`src/rtl/mux2_rr_stream_arbiter.sv`:
```
// Round-robin arbiter for two valid/ready packet streams feeding the Mux2 select path.
// Grant is held for a whole packet; winning beats land in a one-entry output register.
module mux2_rr_stream_arbiter #(
  parameter int WIDTH = 1
) (
  input  logic             clock,
  input  logic             reset,
  input  logic             io_in0_valid,
  output logic             io_in0_ready,
  input  logic [WIDTH-1:0] io_in0_bits,
  input  logic             io_in0_last,
  input  logic             io_in1_valid,
  output logic             io_in1_ready,
  input  logic [WIDTH-1:0] io_in1_bits,
  input  logic             io_in1_last,
  output logic             io_out_valid,
  input  logic             io_out_ready,
  output logic [WIDTH-1:0] io_out_bits,
  output logic             io_out_last,
  output logic             io_sel,
  output logic             io_busy
);

  typedef enum logic [1:0] {
    IDLE  = 2'd0,
    LOCK0 = 2'd1,
    LOCK1 = 2'd2
  } state_t;

  state_t           state_r, state_next_s;
  logic             prio_r, prio_next_s;
  logic             load_s, act_s, gnt_s, xfer_s, beat_last_s;
  logic [WIDTH-1:0] beat_bits_s;
  logic             out_valid_r, out_last_r, sel_r, busy_r;
  logic [WIDTH-1:0] out_bits_r;

  assign load_s = !out_valid_r || io_out_ready;

  // Pick the candidate stream: locked source, else prio, else the other valid stream.
  always_comb begin
    act_s = 1'b0;
    gnt_s = prio_r;
    case (state_r)
      IDLE: begin
        if (prio_r ? io_in1_valid : io_in0_valid) begin
          act_s = 1'b1;
          gnt_s = prio_r;
        end else if (prio_r ? io_in0_valid : io_in1_valid) begin
          act_s = 1'b1;
          gnt_s = ~prio_r;
        end else begin
          act_s = 1'b0;
          gnt_s = prio_r;
        end
      end
      LOCK0: begin
        act_s = 1'b1;
        gnt_s = 1'b0;
      end
      LOCK1: begin
        act_s = 1'b1;
        gnt_s = 1'b1;
      end
      default: begin
        act_s = 1'b0;
        gnt_s = 1'b0;
      end
    endcase
  end

  // Ready goes only to the granted stream, and only when the output stage can load.
  always_comb begin
    io_in0_ready = 1'b0;
    io_in1_ready = 1'b0;
    if (!reset && act_s && load_s) begin
      io_in0_ready = !gnt_s;
      io_in1_ready = gnt_s;
    end else begin
      io_in0_ready = 1'b0;
      io_in1_ready = 1'b0;
    end
  end

  // Beat selected from the granted stream.
  always_comb begin
    xfer_s      = 1'b0;
    beat_bits_s = io_in0_bits;
    beat_last_s = io_in0_last;
    if (gnt_s) begin
      xfer_s      = io_in1_valid && io_in1_ready;
      beat_bits_s = io_in1_bits;
      beat_last_s = io_in1_last;
    end else begin
      xfer_s      = io_in0_valid && io_in0_ready;
      beat_bits_s = io_in0_bits;
      beat_last_s = io_in0_last;
    end
  end

  // Packet lock and priority rotation; prio moves only when a packet ends.
  always_comb begin
    state_next_s = state_r;
    prio_next_s  = prio_r;
    case (state_r)
      IDLE: begin
        if (xfer_s && beat_last_s) begin
          prio_next_s = ~gnt_s;
        end else if (xfer_s) begin
          state_next_s = gnt_s ? LOCK1 : LOCK0;
        end else begin
          state_next_s = IDLE;
        end
      end
      LOCK0, LOCK1: begin
        if (xfer_s && beat_last_s) begin
          state_next_s = IDLE;
          prio_next_s  = ~gnt_s;
        end else begin
          state_next_s = state_r;
        end
      end
      default: begin
        state_next_s = IDLE;
        prio_next_s  = 1'b0;
      end
    endcase
  end

  // State, priority, busy flag and the single-entry output register.
  always_ff @(posedge clock) begin
    if (reset) begin
      state_r     <= IDLE;
      prio_r      <= 1'b0;
      busy_r      <= 1'b0;
      out_valid_r <= 1'b0;
      out_bits_r  <= {WIDTH{1'b0}};
      out_last_r  <= 1'b0;
      sel_r       <= 1'b0;
    end else begin
      state_r <= state_next_s;
      prio_r  <= prio_next_s;
      busy_r  <= (state_next_s != IDLE);
      if (xfer_s) begin
        out_valid_r <= 1'b1;
        out_bits_r  <= beat_bits_s;
        out_last_r  <= beat_last_s;
        sel_r       <= gnt_s;
      end else if (load_s) begin
        out_valid_r <= 1'b0;
      end else begin
        out_valid_r <= out_valid_r;
      end
    end
  end

  assign io_out_valid = out_valid_r;
  assign io_out_bits  = out_bits_r;
  assign io_out_last  = out_last_r;
  assign io_sel       = sel_r;
  assign io_busy      = busy_r;

endmodule
```
`config.mk`:
```
export PLATFORM = asap7
export DESIGN_NAME = mux2_rr_stream_arbiter
export DESIGN_NICKNAME = d
export VERILOG_FILES = /design/src/rtl/mux2_rr_stream_arbiter.sv
export SDC_FILE = /design/constraint.sdc
export NUM_CORES = 1
export LEC_CHECK = 0
export BUFFER_PORTS_ARGS = -buffer_cell BUFx4_ASAP7_75t_R
export CAP_MARGIN = 20
export CORE_AREA = 1 1 5.1 5.3
export CORNER = TC
export CTS_CLUSTER_DIAMETER = 20
export DETAILED_ROUTE_END_ITERATION = 8
export DIE_AREA = 0 0 6.1 6.3
export PLACE_DENSITY = 0.68
export SLEW_MARGIN = 5
export SYNTH_ARGS = -nofsm -noshare
export SYNTH_HDL_FRONTEND = slang
export SYNTH_SLANG_ARGS = --single-unit
```
`constraint.sdc`:
```
# times in ps, capacitances in fF
create_clock -name clock -period 340 [get_ports clock]
set_clock_uncertainty 5 [all_clocks]
set_input_delay 68 -clock clock [delete_from_list [all_inputs] [get_ports clock]]
set_output_delay 68 -clock clock [all_outputs]
set_load 1 [all_outputs]
```
### Word-level counts from Yosys, hierarchy flattened

Index checks and enable logic that the tools add are counted.

* flip-flop bits (word level): 8
* bits of input ports: 9
* output and inout bits: 7
* logic and storage cells: 47

* equal/unequal tests: 2
* multiplexer cells: 20
* bitwise gates (word level): 3
* reductions and logical operators: 15

Operator list (number)
* 2-to-1 mux 1 bit: 13
* 2-to-1 mux 2 bit: 4
* logical AND 1 bit: 5
* case mux 1 bit (2 select lines): 2
* case mux 2 bit (2 select lines): 1
* nonzero test 2 bit: 2
* OR reduction 2 bit: 2
* zero test 1 bit: 3
* inverter 1 bit: 3
* OR reduction 3 bit: 1
* == test 2 x 1 -> 1 bit, second input constant: 1
* == test 2 bit, second input constant: 1
* zero test 2 bit: 1
* logical OR 1 bit: 1

### Logic depth before layout (Yosys ltp)

Gate-level depths: netlist of run 1.

* depth in word-level cells: 13
* gate-level depth with buffers: 5
* mapped depth without buffers: 5

### Worst setup path after synthesis of run 1

Ideal clock, no wire load.

* kind: reg2out
* from: register state_r[0]
* to: output port io_in0_ready
* data arrival time: 160.3 ps
* required time: 267.0 ps
* path slack: 106.7 ps
* stages on the path, launching flop included: 5
* path buffers: 0
* cells stage by stage: DFFHQNx1 -> INVx4 -> OR4x1 -> AND3x1 -> AND2x2

* cells in the longest elaborated chain, start to end: 6
* elaborated cells between the ends (all ways): 10
* those cells by class: 2 x eq/ne; 3 x mux; 5 x reduce/logical

Ends and longest elaborated chain
* from (decl): RTL line 30 `state_t state_r, state_next_s;`
* from (signal assigned): RTL line 140 `state_r <= state_next_s;`
* == test 2 x 1 -> 1 bit or == test 2 bit (tied branches): RTL line 43 `case (state_r)`
* OR reduction 2 bit (no line)
* case mux 1 bit (2 select lines): RTL line 43
* logical AND 1 bit (2 in series): RTL line 75 `if (!reset && act_s && load_s) begin`
* 2-to-1 mux 1 bit (*): RTL line 75
* to (decl): RTL line 9 `output logic io_in0_ready,`

Mark *: on every way between the ends. The rest lies on a longest branch, timed or not.

### Final worst setup path of run 1

* from: register state_r[0]
* to: output port io_in1_ready

* cells in the longest elaborated chain, start to end: 6
* elaborated cells between the ends (all ways): 9
* those cells by class: 2 x eq/ne; 3 x mux; 4 x reduce/logical

Ends and longest elaborated chain
* == test 2 x 1 -> 1 bit or == test 2 bit (tied branches): RTL line 43
* OR reduction 2 bit (no line)
* case mux 1 bit (2 select lines): RTL line 43
* logical AND 1 bit (2 in series): RTL line 75
* 2-to-1 mux 1 bit (*): RTL line 75
* to (decl): RTL line 13 `output logic io_in1_ready,`

Marks and branches as above.

==> impl_metrics.toml, run 1 <==
[synthesis]
ys_seq_area_share_pct = 33.68
synth_top_cells_by_area = "DFFHQNx1, AO21x1, NAND2x1"
yosys_warnings = 1
synth.avg_cell_area_um2 = 0.1135
syn_inst = 61
synthFlopType = "DFFHQNx1"
post-synth-top-area-fraction_pct = 33.68
yosysTopAreaCell = "DFFHQNx1"
ys_ff_latch = 8
yosysUniqueCellTypes = 18
syn_area_um2 = 6.926
async_reset_ff_share_pct = 0
syn-num-nets = 70

[clock_network]
hold_buffers = 0
numCtsBuffers = 3
cts_tree = "built"
cts_sinks = 8
cts_buffer_depth = 2
clkLatencyLatePin_ps = 38
htree_levels = 1
cts_resized = 0
clock_tree.root_cell = "BUFx2"
post-cts-setup-buffers = 0
clk_pin_slew_ps = 15

[power]
power.leakage_nw = 8.252
p_per_area_mw_per_mm2 = 9394
vdd_drop_max_mv = 1.820

[setup_path]
critPathKind = "flop to output port"
setup.worst_path.end_class = "output port"
crit_required_ps = 267
critPathArrivalTime_ps = 237
critPathMaxFanout = 7
start_kind = "flop"
ff2ff_path_depth = 5

[sta]
finalSetupViolations = 0
relSlewSlack_pct = 76.95
fmax_ghz = 3.224
setup_tns_ps = 0
period_needed_ps = 310.2
rsz0062_at_grt = "false"
tightest_slew_ps = 73.75
min_period_over_period_pct = 91.23
hold_viol = 0
finalMaxSlewViolations = 0

[floorplanning]
die-area_um2 = 38.43
die_w_um = 6.100
core_um2 = 16.40
die_h_um = 6.300
start_util_pct = 42.23
rows = 15
ios = 16

[finish]
mostFrequentLayoutCells = "BUFx4, INVx1, AO21x1, DFFHQNx1, NAND2x1"
diodes = 0
final_layout_size_suffix_gt1_share_pct = 46.84
nets = 90
syn2layout_area_growth_pct = 37.88
final_common_cell = "BUFx4"
stdcell_area_um2 = 9.550

[routing]
drcViolationCount = 0
antenna_left = 0
vias_per_cell = 5.220
drt_pass1_iterations = 2
first_iter_violations = 7
drt-wirelength-per-cell_um = 1.183
vias = 569
drt-total-wl_um = 129

[global_routing]
grt.total_usage_pct = 4.638
grt_pass1_wl_um = 219
grt_max_degree = 9
grt_overflow = 0
grt_pass1_vias = 581

[flow_run]
cap_violations = 0

[run_status]
status = "finished, final reports clean"

[place]
place.gp.congestion = 0.4945
io_buffer_count = 15
dp_hpwl_um = 104.7
placed_area_um2 = 9.331

[hold_path]
hold_class = "primary input to flop"
min_path_cells = 2
[metrics by stage]
stage               instances  worst slack, ps  total power, mW  hold WS, ps  util [%]
finish                    109            29.82          0.08971        44.90     58.22
global route              109            21.00          0.09330        43.40     58.22
CTS                       109            28.45          0.09050        44.45     58.22
detailed placement        106            55.95          0.07237        65.98     56.89
global placement          106            57.41          0.07244        62.89     56.89
floorplan                  61            106.7          0.06165        57.71         -
[state kept, by name, summed over array words and instances, names as in the netlist]
signal        flops
prio_r            1
io_out_bits       1
io_busy           1
io_sel            1
io_out_last       1
io_out_valid      1
state_r           2
[worst max-delay path, stage by stage, from the launching register on]
cell and delay, ps:
DFFHQNx1 81, INVx4 17, OR4x1 35, AND3x1 20
AND2x2 20, BUFx4 25
[kinds of logic after synthesis]
family,count (synthesis),synth area share [%]
flops,8,33.68
fa+ha+maj,2,3.789
buf+inv,12,8.421
compound gates,18,26.11
simple gates,21,28.00
[path summary, 6_finish.rpt]
| check | to | slack (ps) | from |
|---|---|---|---|
| setup / recovery | io_in1_ready | 30 | state_r[0]$_SDFF_PP0_ |
| hold reg to reg | io_sel$_SDFFE_PP0P_ | 65 | io_sel$_SDFFE_PP0P_ |
| setup reg to reg | prio_r$_SDFFE_PP0P_ | 104 | state_r[0]$_SDFF_PP0_ |
| hold / removal | io_out_valid$_SDFFE_PP0P_ | 45 | reset |
[synthesized netlist by cell type (2+ instances only)]
cell type / count
AND2x2: 5
AND3x1: 2
AO21x1: 8
AOI21x1: 2
DFFHQNx1: 8
INVx1: 10
MAJx2: 2
NAND2x1: 6
NOR2x1: 2
OA211x2: 4
OA21x2: 3
OR4x1: 3
[routing by layer]
layer	global-route usage [%]	routed length, um
M5	3.264	8
M2	8.419	47
M6	0	0
M7	0	0
M3	8.137	57
M4	3.326	15
[where the power goes]
part	leakage (nW)	switching, mW	internal, mW
clock	0.205	0.00926	0.00902
combinational	6.24	0.0137	0.0199
sequential	1.80	0.00371	0.0341
total	8.25	0.0267	0.0630
[final cells by class]
cell class / instances / area (um2)
clock buffers: 3 / 0.2187
fillers: 97 / 6.853
inverters: 12 / 0.5832
multi-input cells: 41 / 4.010
flip-flops and latches: 8 / 2.333
well taps: 30 / 0.8748
repair buffers: 15 / 1.531
(Power assumes the default switching activity.)
==> run 2: changes to the inputs <==
--- a/config.mk
+++ b/config.mk
@@ -12,6 +12,7 @@
 export CTS_CLUSTER_DIAMETER = 20
 export DETAILED_ROUTE_END_ITERATION = 8
 export DIE_AREA = 0 0 6.1 6.3
+export MAX_ROUTING_LAYER = M5
 export PLACE_DENSITY = 0.68
 export SLEW_MARGIN = 5
 export SYNTH_ARGS = -nofsm -noshare
==> run 2 against run 1 <==
Against the previous run: hold slack gained 0.55 ps; final cell count is the same; sequential cell count is the same; non-clock buffer count is the same; clock-buffer cell count is the same; worst setup slack gained 0.39 ps; routed wire length shrank 1.6%.
==> impl_metrics.toml, run 2 (synthesized netlist as in run 1, its figures left out) <==
[run_status]
status = "finished, final reports clean"

[clock_network]
clk_pin_slew_ps = 16
cts_tree = "built"
cts_resized = 0
cts_sinks = 8
numCtsBuffers = 3
htree_levels = 1
cts_buffer_depth = 2
hold_buffers = 0
clock_tree.root_cell = "BUFx2"
post-cts-setup-buffers = 0
clkLatencyLatePin_ps = 37

[floorplanning]
rows = 15
start_util_pct = 42.23
core_um2 = 16.40
die_h_um = 6.300
die-area_um2 = 38.43
ios = 16
die_w_um = 6.100

[sta]
tightest_slew_ps = 74.61
finalSetupViolations = 0
rsz0062_at_grt = "false"
setup_tns_ps = 0
fmax_ghz = 3.228
worst_slack_ps = 30.21
whs_ps = 45.45
finalMaxSlewViolations = 0
hold_viol = 0
period_needed_ps = 309.8
relSlewSlack_pct = 76.68
min_period_over_period_pct = 91.11

[place]
place_ws_ps = 56.09
io_buffer_count = 15
dp_hpwl_um = 105.6
place.gp.congestion = 0.5144
placed_area_um2 = 9.331
dp.cells = 106

[power]
seq_power_share_pct = 42.2
vdd_drop_max_mv = 2.043
p_int_mw = 0.06302
p_switching_mw = 0.02661
power.share.clock_pct = 20.2
power.leakage_nw = 8.252
swShare_pct = 29.69
p_comb_share_pct = 37.5
p_per_area_mw_per_mm2 = 9387

[finish]
diodes = 0
largest_register = "state_r"
final_layout_size_suffix_gt1_share_pct = 46.84
final_common_cell = "BUFx4"
nets = 90
stdcell_area_um2 = 9.550
fin_cells = 109
syn2layout_area_growth_pct = 37.88
mostFrequentLayoutCells = "BUFx4, INVx1, AO21x1, DFFHQNx1, NAND2x1"
largest_register_ffs = 2

[setup_path]
ff2ff_path_depth = 5
setup.worst_path.end_class = "output port"
ff2ff_setup_slack_ps = 102
critPathArrivalTime_ps = 237
cpPeakStageDelay_ps = 81
crit_path_top_delay_cell = "DFFHQNx1"
critPathMaxFanout = 7
critPathKind = "flop to output port"
cp_cell_sequence = "INVx4 -> OR4x1 -> AND3x1 -> AND2x2 -> BUFx4"
r2r-start = "state_r[0]$_SDFF_PP0_"
path_buf_inv = 2
start_kind = "flop"
crit_required_ps = 267
rr_endpoint = "prio_r$_SDFFE_PP0P_"
critPathTopFamily = "flip-flops"

[hold_path]
hold_class = "primary input to flop"
hold_start = "reset"
min_path_cells = 2
min_to = "io_sel$_SDFFE_PP0P_"

[routing]
drt-wirelength-per-cell_um = 1.165
drt_pass1_iterations = 2
antenna_left = 0
drt-total-wl_um = 127
vias = 570
vias_per_cell = 5.229
first_iter_violations = 5
drcViolationCount = 0

[global_routing]
grt_overflow = 0
grt_max_degree = 9
grt_pass1_vias = 599
grt.total_usage_pct = 5.985
grt_pass1_wl_um = 219

[flow_run]
cap_violations = 0
-- run 2: power by group through the flow --
| stage | clock [mW] | combinational [mW] | sequential, mW |
|---|---|---|---|
| floorplan | 0 | 0.0235 | 0.0382 |
| detailed placement | 0 | 0.0338 | 0.0386 |
| CTS | 0.0187 | 0.0339 | 0.0378 |
| global placement | 0 | 0.0338 | 0.0387 |
| finish | 0.0181 | 0.0336 | 0.0379 |
| global route | 0.0200 | 0.0353 | 0.0380 |
-- run 2: worst max path at each step --
stage                   end                  start  cells after the start  slack, ps
2_1_floorplan  io_in0_ready  state_r[0]$_SDFF_PP0_                      4        107
3_3_place_gp   io_in1_ready                  reset                      6         57
3_5_place_dp   io_in0_ready           io_in1_valid                      6         56
4_1_cts        io_in1_ready  state_r[0]$_SDFF_PP0_                      5         30
5_1_grt        io_in0_ready  state_r[0]$_SDFF_PP0_                      5         21
6_report       io_in1_ready  state_r[0]$_SDFF_PP0_                      5         30
-- run 2: cell type report --
type                       count  area [um2]
fill                          97       6.853
multi-input combinational     41       4.010
sequential                     8       2.333
timing repair buffer          15       1.531
tap                           30      0.8748
inverter                      12      0.5832
clock buffer                   3      0.2187
-- run 2: routing by layer --
layer | vias to the layer above | wire [um] | GRT usage, %
M1 | 240 | - | -
M2 | 283 | 48 | 8.222
M3 | 37 | 58 | 8.950
M4 | 10 | 14 | 2.982
M5 | 0 | 6 | 2.503
M6 | 0 | 0 | -
M7 | - | 0 | -
-- run 2: through the flow --
stage                     utilization, %  power (mW)
after floorplan                        -     0.06165
after global placement             56.89     0.07244
after detailed placement           56.89     0.07238
after CTS                          58.22     0.09040
after global routing               58.22     0.09329
final                              58.22     0.08964
==> run 3: changes to the inputs <==
--- a/config.mk
+++ b/config.mk
@@ -7,13 +7,14 @@
 export LEC_CHECK = 0
 export BUFFER_PORTS_ARGS = -buffer_cell BUFx4_ASAP7_75t_R
 export CAP_MARGIN = 20
-export CORE_AREA = 1 1 5.1 5.3
+export CELL_PAD_IN_SITES_DETAIL_PLACEMENT = 1
+export CELL_PAD_IN_SITES_GLOBAL_PLACEMENT = 1
+export CORE_UTILIZATION = 37
 export CORNER = TC
 export CTS_CLUSTER_DIAMETER = 20
 export DETAILED_ROUTE_END_ITERATION = 8
-export DIE_AREA = 0 0 6.1 6.3
 export MAX_ROUTING_LAYER = M5
-export PLACE_DENSITY = 0.68
+export PLACE_DENSITY_LB_ADDON = 0.1
 export SLEW_MARGIN = 5
 export SYNTH_ARGS = -nofsm -noshare
 export SYNTH_HDL_FRONTEND = slang
==> constraint.sdc (replaced) <==
# times in ps, capacitances in fF
create_clock -name clock -period 300 [get_ports clock]
set_clock_uncertainty 5 [all_clocks]
set_input_delay 60 -clock clock [delete_from_list [all_inputs] [get_ports clock]]
set_output_delay 60 -clock clock [all_outputs]
set_load 1 [all_outputs]
==> run 3 against run 2 <==
Against the previous run: critical path depth did not move; clock-buffer cell count unchanged; first-iteration DRC count grew 60%; final cell count is the same; die area is 4.1% higher; total power up 14%; clock power up 12%; combinational power rose by 15%; core utilization decreased by 2.8 points; design area grew 0.31%.
==> impl_metrics.toml, run 3 (synthesized netlist as in run 1, its figures left out) <==
[finish]
nets = 90
final_layout_size_suffix_gt1_share_pct = 49.37
fin_cells = 109
nFillCells = 134
multi_input_area_um2 = 4.010
largest_register_ffs = 2
mostFrequentLayoutCells = "BUFx4, INVx1, AO21x1, NAND2x1, DFFHQNx1"
largest_register = "state_r"
syn2layout_area_growth_pct = 38.31
diodes = 0
final_common_cell = "BUFx4"
register_area_um2 = 2.362

[sta]
fmax_ghz = 3.421
finalMaxSlewViolations = 0
period_needed_ps = 292.3
finalSetupViolations = 0
hold_viol = 0
relSlewSlack_pct = 85.21
min_period_over_period_pct = 97.44
whs_ps = 36.83
rsz0062_at_grt = "false"
setup_tns_ps = 0
tightest_slew_ps = 47.31

[setup_path]
critPathMaxFanout = 7
path_buf_inv = 2
cpPeakStageDelay_ps = 70
ff2ff_setup_slack_ps = 72
critPathLaunch = "state_r[1]$_SDFF_PP0_"
crit_required_ps = 235
ff2ff_path_depth = 5
cp_cell_sequence = "INVx2 -> OR4x1 -> AND3x1 -> AND2x2 -> BUFx4"
rr_endpoint = "prio_r$_SDFFE_PP0P_"
critPathArrivalTime_ps = 227
r2r-start = "state_r[0]$_SDFF_PP0_"
critPathKind = "flop to output port"
start_kind = "flop"
critPathTopFamily = "simple AND/OR/NAND/NOR gates"
setup.worst_path.end_class = "output port"
crit_path_top_delay_cell = "DFFHQNx2"

[floorplanning]
ios = 16
die-area_um2 = 40.02
die_h_um = 6.326
rows = 15
start_util_pct = 40.09
core_um2 = 17.28
die_w_um = 6.326

[place]
dp_hpwl_um = 116.7
io_buffer_count = 15
dp.cells = 106
place.gp.congestion = 0.4826

[routing]
antenna_left = 0
vias = 579
vias_per_cell = 5.312
first_iter_violations = 8
drt_pass1_iterations = 2
drt-total-wl_um = 138
drcViolationCount = 0
drt-wirelength-per-cell_um = 1.266

[power]
vdd_drop_max_mv = 3.688
power.leakage_nw = 8.357
seq_power_share_pct = 42.3
p_per_area_mw_per_mm2 = 10650
p_switching_mw = 0.03028
swShare_pct = 29.69
power.share.clock_pct = 19.9
p_int_mw = 0.07169
p_comb_share_pct = 37.8

[clock_network]
clock_tree.root_cell = "BUFx2"
clkLatencyLatePin_ps = 37
numCtsBuffers = 3
post-cts-setup-buffers = 0
htree_levels = 1
hold_buffers = 0
clk_pin_slew_ps = 15
cts_sinks = 8
cts_buffer_depth = 2
cts_tree = "built"

[hold_path]
hold_class = "primary input to flop"
min_to = "io_sel$_SDFFE_PP0P_"
min_path_cells = 2
hold_start = "reset"

[global_routing]
grt.total_usage_pct = 6.097
grt_max_degree = 9
grt_overflow = 0
grt_pass1_wl_um = 241
grt_pass1_vias = 606

[run_status]
status = "finished, final reports clean"

[flow_run]
cap_violations = 0
## run 3: cell types whose count changed in the layout (fill, tap and decap cells not counted)
| cell | before | now |
|---|---|---|
| DFFHQNx1 | 8 | 6 |
| DFFHQNx2 | 0 | 2 |
## run 3: area by class of cell
| cell class | count | area share [%] |
|---|---|---|
| Multi-Input combinational cell | 41 | 41.86 |
| Timing Repair Buffer | 15 | 15.98 |
| Tap cell | 30 | 9.132 |
| Clock buffer | 3 | 2.283 |
| Sequential cell | 8 | 24.66 |
| Inverter | 12 | 6.088 |
## run 3: routing by layer
metal | up-vias | wire length (um) | GRT usage (%)
M1 | 240 | - | -
M2 | 303 | 59 | 9.603
M3 | 25 | 67 | 9.070
M4 | 11 | 5 | 2.268
M5 | 0 | 6 | 2.002
M6 | 0 | 0 | -
M7 | - | 0 | -
## run 3: worst max-delay path by stage
stage	to	depth (start not counted)
3_5_place_dp	io_in0_ready	6
6_report	io_in0_ready	5
2_1_floorplan	io_in0_ready	4
4_1_cts	io_in0_ready	5
5_1_grt	io_in1_ready	5
3_3_place_gp	io_in0_ready	6
## run 3: power by group through the flow
stage / Clock (mW) / Sequential [mW] / Combinational, mW
finish: 0.0203 / 0.0431 / 0.0386
detailed placement: 0 / 0.0438 / 0.0387
floorplan: 0 / 0.0433 / 0.0266
CTS: 0.0206 / 0.0430 / 0.0388
global placement: 0 / 0.0438 / 0.0384
global route: 0.0217 / 0.0433 / 0.0405
## run 3: what timing repair did
item / 4_1_cts / 5_1_grt
gates resized for setup: 1 / 1
endpoints found under the setup margin: 2 / 2
gates cloned: 0 / 0
## run 3: per-stage QoR
stage | power, mW | area (um2) | setup WS, ps | util, %
6_report | 0.1020 | 9.579 | 7.690 | 55.44
5_1_grt | 0.1055 | 9.579 | 0.7028 | 55.44
4_1_cts | 0.1024 | 9.564 | 1.813 | 55.36
3_5_place_dp | 0.08253 | 9.331 | 31.28 | 54.01
3_3_place_gp | 0.08219 | 9.331 | 33.64 | 54.01
2_1_floorplan | 0.06987 | 6.926 | 74.72 | -
